==> src/rtl/spi_arb_pkg.sv <==
// Shared types and constants for the SPI transaction arbiter: FSM states,
// transaction word geometry and a byte-slice helper.
package spi_arb_pkg;

    localparam int SPI_WORDS = 4;
    localparam int BYTE_W    = 8;
    localparam int WORD_W    = SPI_WORDS * BYTE_W;

    typedef enum logic [1:0] {
        IDLE  = 2'd0,
        START = 2'd1,
        BUSY  = 2'd2,
        RESP  = 2'd3
    } arb_state_t;

    // Byte k of a packed transaction word; byte 0 sits in the low bits.
    function automatic logic [BYTE_W-1:0] byte_of(input logic [WORD_W-1:0] w, input int k);
        return w[k*BYTE_W +: BYTE_W];
    endfunction

endpackage

==> src/rtl/spi_txn_arbiter_rr_pick.sv <==
// Combinational round-robin picker: first asserted request at or above the
// pointer, searching upward with wrap-around.
module rr_pick #(
    parameter  int N  = 4,
    localparam int IW = (N > 1) ? $clog2(N) : 1
) (
    input  logic [N-1:0]  req,
    input  logic [IW-1:0] ptr,
    output logic          valid,
    output logic [IW-1:0] idx
);

    int cand;

    always_comb begin
        valid = 1'b0;
        idx   = '0;
        cand  = 0;
        for (int i = 0; i < N; i++) begin
            cand = int'(ptr) + i;
            if (cand >= N) begin
                cand = cand - N;
            end
            if (!valid && req[cand]) begin
                valid = 1'b1;
                idx   = IW'(cand);
            end
        end
    end

endmodule

==> src/rtl/spi_txn_arbiter.sv <==
// Round-robin sequencer sharing one 4-word SPI controller among N_REQ
// requesters, with a watchdog on the controller's done and per-slave SS routing.
module spi_txn_arbiter
    import spi_arb_pkg::*;
#(
    parameter  int N_REQ          = 4,
    parameter  int TIMEOUT_CYCLES = 4096,
    localparam int IW             = (N_REQ > 1) ? $clog2(N_REQ) : 1
) (
    input  logic                      clk,
    input  logic                      rst,
    input  logic [N_REQ-1:0]          req,
    input  logic [N_REQ*WORD_W-1:0]   req_tx_data,
    input  logic [N_REQ*2-1:0]        req_words,
    input  logic [N_REQ-1:0]          req_tied_ss,
    output logic [N_REQ-1:0]          gnt,
    output logic                      rsp_valid,
    output logic [IW-1:0]             rsp_id,
    output logic [WORD_W-1:0]         rsp_rx_data,
    output logic                      rsp_err,
    output logic                      ctrl_start,
    output logic [WORD_W-1:0]         ctrl_tx_data,
    output logic [1:0]                ctrl_words,
    output logic                      ctrl_tied_ss,
    input  logic [WORD_W-1:0]         ctrl_rx_data,
    input  logic                      ctrl_done,
    input  logic                      ctrl_ss,
    output logic [N_REQ-1:0]          ss_n
);

    localparam int           TW          = $clog2(TIMEOUT_CYCLES + 1);
    localparam logic [TW-1:0] TIMER_LAST = TW'(TIMEOUT_CYCLES - 1);

    // Handshake: req[i] is a level held until rsp_valid with rsp_id==i; the
    // response is a single-cycle pulse with no backpressure. The controller
    // side is start-pulse / done-pulse, qualified only while BUSY.

    arb_state_t        state_q, state_d;
    logic [IW-1:0]     idx_q, idx_d;
    logic [IW-1:0]     ptr_q, ptr_d;
    logic [WORD_W-1:0] tx_q, tx_d;
    logic [1:0]        words_q, words_d;
    logic              tied_q, tied_d;
    logic [TW-1:0]     timer_q, timer_d;
    logic [WORD_W-1:0] rx_q, rx_d;
    logic              err_q, err_d;

    logic              pick_valid;
    logic [IW-1:0]     pick_idx;
    logic [WORD_W-1:0] win_word;
    int                sel;

    rr_pick #(.N(N_REQ)) u_pick (
        .req   (req),
        .ptr   (ptr_q),
        .valid (pick_valid),
        .idx   (pick_idx)
    );

    always_comb begin
        state_d  = state_q;
        idx_d    = idx_q;
        ptr_d    = ptr_q;
        tx_d     = tx_q;
        words_d  = words_q;
        tied_d   = tied_q;
        timer_d  = timer_q;
        rx_d     = rx_q;
        err_d    = err_q;
        sel      = int'(pick_idx);
        win_word = req_tx_data[sel*WORD_W +: WORD_W];

        case (state_q)
            IDLE: begin
                if (pick_valid) begin
                    idx_d   = pick_idx;
                    words_d = req_words[sel*2 +: 2];
                    tied_d  = req_tied_ss[sel];
                    for (int k = 0; k < SPI_WORDS; k++) begin
                        tx_d[k*BYTE_W +: BYTE_W] = byte_of(win_word, k);
                    end
                    state_d = START;
                end
            end
            START: begin
                timer_d = '0;
                state_d = BUSY;
            end
            BUSY: begin
                // A done arriving on the last watchdog cycle still counts.
                if (ctrl_done) begin
                    rx_d    = ctrl_rx_data;
                    err_d   = 1'b0;
                    state_d = RESP;
                end else if (timer_q == TIMER_LAST) begin
                    rx_d    = '0;
                    err_d   = 1'b1;
                    state_d = RESP;
                end else begin
                    timer_d = timer_q + 1'b1;
                end
            end
            RESP: begin
                ptr_d   = (idx_q == IW'(N_REQ - 1)) ? '0 : idx_q + 1'b1;
                state_d = IDLE;
            end
            default: state_d = IDLE;
        endcase
    end

    always_ff @(posedge clk) begin
        if (!rst) begin
            state_q <= IDLE;
            idx_q   <= '0;
            ptr_q   <= '0;
            tx_q    <= '0;
            words_q <= '0;
            tied_q  <= 1'b0;
            timer_q <= '0;
            rx_q    <= '0;
            err_q   <= 1'b0;
        end else begin
            state_q <= state_d;
            idx_q   <= idx_d;
            ptr_q   <= ptr_d;
            tx_q    <= tx_d;
            words_q <= words_d;
            tied_q  <= tied_d;
            timer_q <= timer_d;
            rx_q    <= rx_d;
            err_q   <= err_d;
        end
    end

    always_comb begin
        gnt = '0;
        if (state_q != IDLE) begin
            gnt[idx_q] = 1'b1;
        end
    end

    // Only ss_n follows an input combinationally, so SS timing is the controller's.
    always_comb begin
        ss_n = '1;
        if (state_q == START || state_q == BUSY) begin
            ss_n[idx_q] = ctrl_ss;
        end
    end

    assign rsp_valid    = (state_q == RESP);
    assign rsp_id       = rsp_valid ? idx_q : '0;
    assign rsp_rx_data  = rx_q;
    assign rsp_err      = err_q;
    assign ctrl_start   = (state_q == START);
    assign ctrl_tx_data = tx_q;
    assign ctrl_words   = words_q;
    assign ctrl_tied_ss = tied_q;

endmodule

==> config.mk <==
export PLATFORM = asap7
export DESIGN_NAME = spi_txn_arbiter
export DESIGN_NICKNAME = d
export VERILOG_FILES = /design/src/rtl/spi_arb_pkg.sv /design/src/rtl/spi_txn_arbiter_rr_pick.sv /design/src/rtl/spi_txn_arbiter.sv
export SDC_FILE = /design/constraint.sdc
export NUM_CORES = 1
export LEC_CHECK = 0
export ABC_AREA = 1
export BUFFER_PORTS_ARGS = -buffer_cell BUFx2_ASAP7_75t_R
export CAP_MARGIN = 15
export CORE_ASPECT_RATIO = 1.4
export CORE_MARGIN = 1
export CORE_UTILIZATION = 45
export CORNER = BC
export DETAILED_ROUTE_END_ITERATION = 10
export PLACE_DENSITY = 0.73
export SYNTH_ARGS = -nofsm -noshare
export SYNTH_HDL_FRONTEND = slang
export SYNTH_SLANG_ARGS = --single-unit
==> constraint.sdc <==
# times in ps, capacitances in fF
create_clock -name clk -period 500 [get_ports clk]
set_input_delay 25 -clock clk [delete_from_list [all_inputs] [get_ports clk]]
set_output_delay 25 -clock clk [all_outputs]
set_load 10 [all_outputs]
======== Yosys cells after proc, flatten, opt, wreduce, memory -nomap -nowiden ========
Index checks and enable logic that the tools add are counted.
operators by class
  add/sub/neg operators ................... 9
  $lt $le $gt $ge ......................... 11
  equality and inequality tests ........... 9
  shift-type cells ........................ 2
  multiplexer cells ....................... 43
  bitwise gates (word level) .............. 2
  reduce and logical (&&, ||, !) cells .... 16
operators by type and width
  kind                     count
  $mux W32                 6
  $lt A32 B4 Y1 const B    4
  $shiftx A128 B8 Y32      1
  $ge A32 B4 Y1 const B    3
  $sub A32 B4 Y32 const B  3
  $mux W13                 2
  $pmux W13 S2             1
  $mux W2                  9
  $mux W1                  16
  $add A13 B1 Y13 const B  1
  $eq A13 B12 Y1 const B   1
  $bmux W1 S2              5
  $mux W4                  2
  $pmux W2 S4              1
  $shiftx A8 B4 Y2         1
  $add A2 B2 Y3 const B    2
  $eq A2 B2 Y1 const B     3
  $lt A2 B3 Y1 const B     2
  $ne A2 B2 Y1 const B     3
  $reduce_and A2 Y1        3
  $reduce_bool A2 Y1       3
  $logic_and A1 B1 Y1      4
  $not A4 Y4               1
  $or A4 B4 Y4             1
  12 further kinds         14
word-level totals
  flip-flop bits (word level) ............. 87
  output and inout port bits .............. 80
  word-level logic and storage cells ...... 101

======== Logic depth before layout (Yosys ltp) ========
  depth after elaboration ................. 17
  depth in mapped cells ................... 15
  depth with buffers taken out ............ 12

======== Cells and area by module ========
From an unflattened synthesis, not the netlist that was laid out.
second synthesis, totals
  cells, all modules ...................... 741
  area total of the unflattened synthesis .. 85.730 um^2
modules (own cells, without submodules)
  module           times used  cells each  area each (um^2)  seq. area each (um^2)
  spi_txn_arbiter  1           690         80.132            25.369
  rr_pick          1           51          5.599             0.000

======== Least setup slack after synthesis ========
OpenSTA, ideal clock, no wires.
  path kind ............................... register -> register
  start point ............................. reg timer_q[0]
  end point ............................... reg timer_q[12]
  library setup time ...................... 11.6 ps
  arrival time ............................ 243.2 ps
  required time ........................... 488.4 ps
  path slack .............................. 245.2 ps
  stages on the path, launching flop included .. 14
  buffers on the path ..................... 1
  clock period less this slack ............ 254.8 ps
  cells stage by stage .................... DFFHQNx1 NOR2x1 AND2x2 NAND2x2 NOR2x1 NAND2x1 NOR2x1 NAND2x1 NAND2x1 NAND2x1 BUFx3 NOR2x1 INVx1 AOI21x1
on the way
  longest elaborated chain between the ends .. 4
  elaborated cells between the ends (all ways) .. 7
  classes of those cells .................. add/sub (1); eq/ne (2); mux (3); reduce/logical (1)
ends and longest elaborated chain
  what                      RTL line                RTL
  start: declaration        spi_txn_arbiter.sv:44   logic [TW-1:0] timer_q, timer_d;
  start signal: assignment  spi_txn_arbiter.sv:129  timer_q <= timer_d;
  $add A13 B1 Y13           spi_txn_arbiter.sv:100  timer_d = timer_q + 1'b1;
  $mux W13                  spi_txn_arbiter.sv:95   end else if (timer_q == TIMER_LAST) begin
  $mux W13                  spi_txn_arbiter.sv:91   if (ctrl_done) begin
  $pmux W13 S2              spi_txn_arbiter.sv:73   case (state_q)
Several ways; a longest one is shown, not always the timed one. The select of a mux whose other input is x is not followed.
A chain may end at the register's enable or synchronous reset.

======== Worst setup path in the final report ========
  start point ............................. reg ptr_q[0]
  end point ............................... reg words_q[0], in the netlist ctrl_words[0]
on the way
  longest elaborated chain between the ends .. 16
  elaborated cells between the ends (all ways) .. 43
  classes of those cells .................. add/sub (7); order compare (4); shift (1); mux (24); reduce/logical (7)
ends and longest elaborated chain
  what                                                      RTL line                RTL
  start: declaration                                        spi_txn_arbiter.sv:40   logic [IW-1:0] ptr_q, ptr_d;
  start signal: assignment                                  spi_txn_arbiter.sv:125  ptr_q <= ptr_d;
  branches (longest 16 deep; another with $sub A32 B4 Y32)  -
  end signal: assignment                                    spi_txn_arbiter.sv:127  words_q <= words_d;
  end: declaration                                          spi_txn_arbiter.sv:42   logic [1:0] words_q, words_d;
Parallel ways; which one is timed is not known. The select of a mux whose other input is x is not followed.

==> results.toml <==
[run_status]
outcome = "finished clean"

[global_routing]
globalRouteTotalUtil = 0.1017
grt_max_degree = 72
grt-ovfl-total = 0
grt_pass1_vias = 7839
grt_pass1_wl_um = 3697

[timing]
finalMaxSlewViolations = 0
fin_crit_sh = 0.8101
hold_viol_final = 0
rsz0062_at_grt = "false"
finClkSkew_ps = 3.568
fin_setup_tns_ps = 0
fmax_mhz = 2469
relSlewSlack = 0.4104
setup_viol = 0
min_period_ps = 405.0
worstMarginPinSlew_ps = 188.7

[setup_path]
reg2reg_depth = 13
crit_buf_inv = 3
cp_common_cell = "NOR2x1"
setup.worst_path.end = "ctrl_words[0]"
r2r_slack_ps = 95
worstPathArrival_ps = 447
crit_path_end_kind = "flip-flop"
crit_cells = 13
r2r-start = "ptr_q[0]"
worstPathCellList = "INVx4 > NOR2x1 > NOR2x2 > NOR2x1 > NOR2x1 > NAND2x1 > OAI21x1 > NOR2x2 > INVx2 > NAND2x2 > NOR3x1 > NOR2x1 > BUFx2"
max_stage_delay_ps = 89
cp_top_family = "simple AND/OR/NAND/NOR gates"
crit_path_top_delay_cell = "DFFHQNx1"
cp-startpoint = "ptr_q[0]"
r2r_end = "ctrl_words[0]"
required_ps = 542
crit_path_start_kind = "flip-flop"
crit_fanout = 20
worstSetupPathType = "flip-flop to flip-flop"

[synth]
seq_area_frac_synth = 0.2636
ys_ff_latch = 87
synthCells = 817
synth_fp_nets = 997
synth.avg_cell_area_um2 = 0.1178
yosysWarnings = 1
synth_cell_types = 28
syn_area_um2 = 96.24

[clock_tree]
cts_setup_buffers = 0
root_buffer = "BUFx4"
clk_latency_ps = 49
cts_buffers = 9
cts_max_path_buffers = 2
clock_sinks = 87
cts_tree = "built"
ctsHtreeMaxLevel = 3
clk_pin_slew_worst_paths_ps = 22

[cells_and_area]
utilization = 0.5914
drive_gt1_frac = 0.4363
areaGrowthSynthToFinish_pct = 28.69
final_nets = 1314
diodes = 0

[floorplan]
start_util = 0.4596
chipWidth_um = 14.36
die_h_um = 19.30
io_pins = 260
dieArea_um2 = 277.2
core-area_um2 = 209.4
rows = 63

[pwr]
ir_drop_uv = 2845
p_leak_nw = 74.71
cellPowerDensity_nw_per_um2 = 8808
p_total_mw = 1.091

[flow_run]
maxCapViolCount = 0

[min_path]
hold_class = "primary input to flip-flop"

[routing]
firstDrtPassIters = 4
viasPerCell = 6.200
ant_nets = 0
via_count = 7843
drc = 0
drt-initial-drc-count = 157
wl_um = 2280
wl_per_cell_um = 1.802

[placed_design]
dp_hpwl_um = 1686
port_buffers = 259
gp_congestion = 0.5683
## worst min-delay path by stage
stage	startpoint	endpoint	cells after the start
finish	req_tx_data[118]	ctrl_tx_data[22]	4
global route	req_tx_data[104]	ctrl_tx_data[8]	4
CTS	ctrl_rx_data[17]	rsp_rx_data[17]	4
detailed placement	timer_q[9]	timer_q[9]	1
global placement	timer_q[9]	timer_q[9]	1
floorplan	ctrl_rx_data[0]	rsp_rx_data[0]	2
## kinds of logic (layout without fill, tap and decap cells)
| group | Yosys count | count (layout) | synth area share |
|---|---|---|---|
| XOR/XNOR | 3 | 3 | 0.005151 |
| flip-flops | 87 | 87 | 0.2636 |
| buffers and inverters | 155 | 477 | 0.09786 |
| AND/OR/NAND/NOR | 280 | 280 | 0.2943 |
| AO/OA/AOI/OAI | 292 | 292 | 0.3390 |
## worst reg2reg max path, stage delays in order, from the launching register on
cell and delay [ps]:
DFFHQNx1 89, INVx4 26, NOR2x1 22, NOR2x2 16, NOR2x1 16, NOR2x1 13
NAND2x1 13, OAI21x1 18, NOR2x2 13, INVx2 38, NAND2x2 86, NOR3x1 24
NOR2x1 10, BUFx2 13
## synth_stat cells
| master | count | area share |
|---|---|---|
| BUFx6f | 5 | 0.0076 |
| AO21x1 | 27 | 0.025 |
| NAND3x1 | 2 | 0.0033 |
| BUFx3 | 11 | 0.010 |
| INVx1 | 95 | 0.043 |
| XNOR2x2 | 2 | 0.0033 |
| AOI211x1 | 2 | 0.0036 |
| NOR2x2 | 13 | 0.020 |
| NAND2x1 | 147 | 0.13 |
| NOR2x1 | 59 | 0.054 |
| NOR3x1 | 7 | 0.012 |
| AND2x2 | 30 | 0.027 |
| INVx2 | 2 | 0.0012 |
| BUFx12f | 2 | 0.0055 |
| NOR3x2 | 11 | 0.033 |
| OR5x1 | 1 | 0.0012 |
| NAND2x2 | 2 | 0.0030 |
| AND3x1 | 3 | 0.0027 |
| AOI21x1 | 106 | 0.13 |
| BUFx2 | 39 | 0.030 |
| OA21x2 | 52 | 0.055 |
| OAI21x1 | 104 | 0.13 |
| INVx4 | 1 | 0.00091 |
| DFFHQNx1 | 87 | 0.26 |
| OR4x1 | 2 | 0.0021 |
| XOR2x1 | 1 | 0.0018 |
| OA211x2 | 1 | 0.0012 |
| OR2x2 | 3 | 0.0027 |
## per-stage QoR
step                hold slack (ps)  std cells  instance area, µm²  setup slack (ps)
floorplan                     30.23        817               96.24             245.2
detailed placement            36.60       1156               114.8             98.88
global route                0.03967       1265               123.9             73.82
global placement              36.65       1156               114.8             105.8
CTS                        0.005905       1256               123.2             95.02
finish                        1.751       1265               123.9             94.95
## per-layer routing
layer / wire (µm) / track usage
M2: 798 / 0.2077
M3: 1084 / 0.2001
M4: 266 / 0.05195
M5: 131 / 0.03876
M6: 0 / 0
M7: 0 / 0
## power by group
part | internal (mW) | switching [mW] | total, mW
combinational | 0.198 | 0.359 | 0.557
sequential | 0.310 | 0.0174 | 0.327
clock | 0.109 | 0.0975 | 0.206
total | 0.617 | 0.474 | 1.09
## sequential cells by signal, summed over array words and instances (netlist names)
register	count
state_q	2
ctrl_words	2
ctrl_tied_ss	1
idx_q	2
ptr_q	2
ctrl_tx_data	32
rsp_rx_data	32
rsp_err	1
timer_q	13
## what timing repair did
item | in CTS | in global routing
hold buffers | 84 | 9
hold endpoints to repair | 67 | 9
gates resized for setup | 0 | 0
## cell usage in the layout (no fill, tap or decap), types with 3 or more instances in the layout
| cell type | instances |
|---|---|
| BUFx2 | 354 |
| NAND2x1 | 147 |
| AOI21x1 | 106 |
| OAI21x1 | 104 |
| INVx1 | 94 |
| DFFHQNx1 | 87 |
| NOR2x1 | 59 |
| OA21x2 | 52 |
| AND2x2 | 30 |
| AO21x1 | 27 |
| NOR2x2 | 13 |
| NOR3x2 | 11 |
| BUFx4 | 9 |
| BUFx3 | 9 |
| NOR3x1 | 7 |
| INVx2 | 3 |
| AND3x1 | 3 |
| OR2x2 | 3 |
## layout make-up
cell class	instances	area, µm²
inverter	98	4.374
sequential	87	25.37
fill	1152	85.57
multi-input combinational	575	61.45
timing repair buffer	363	26.74
tap	126	3.674
clock inverter	2	0.1895
clock buffer	14	2.056
(Power assumes the default switching activity.)
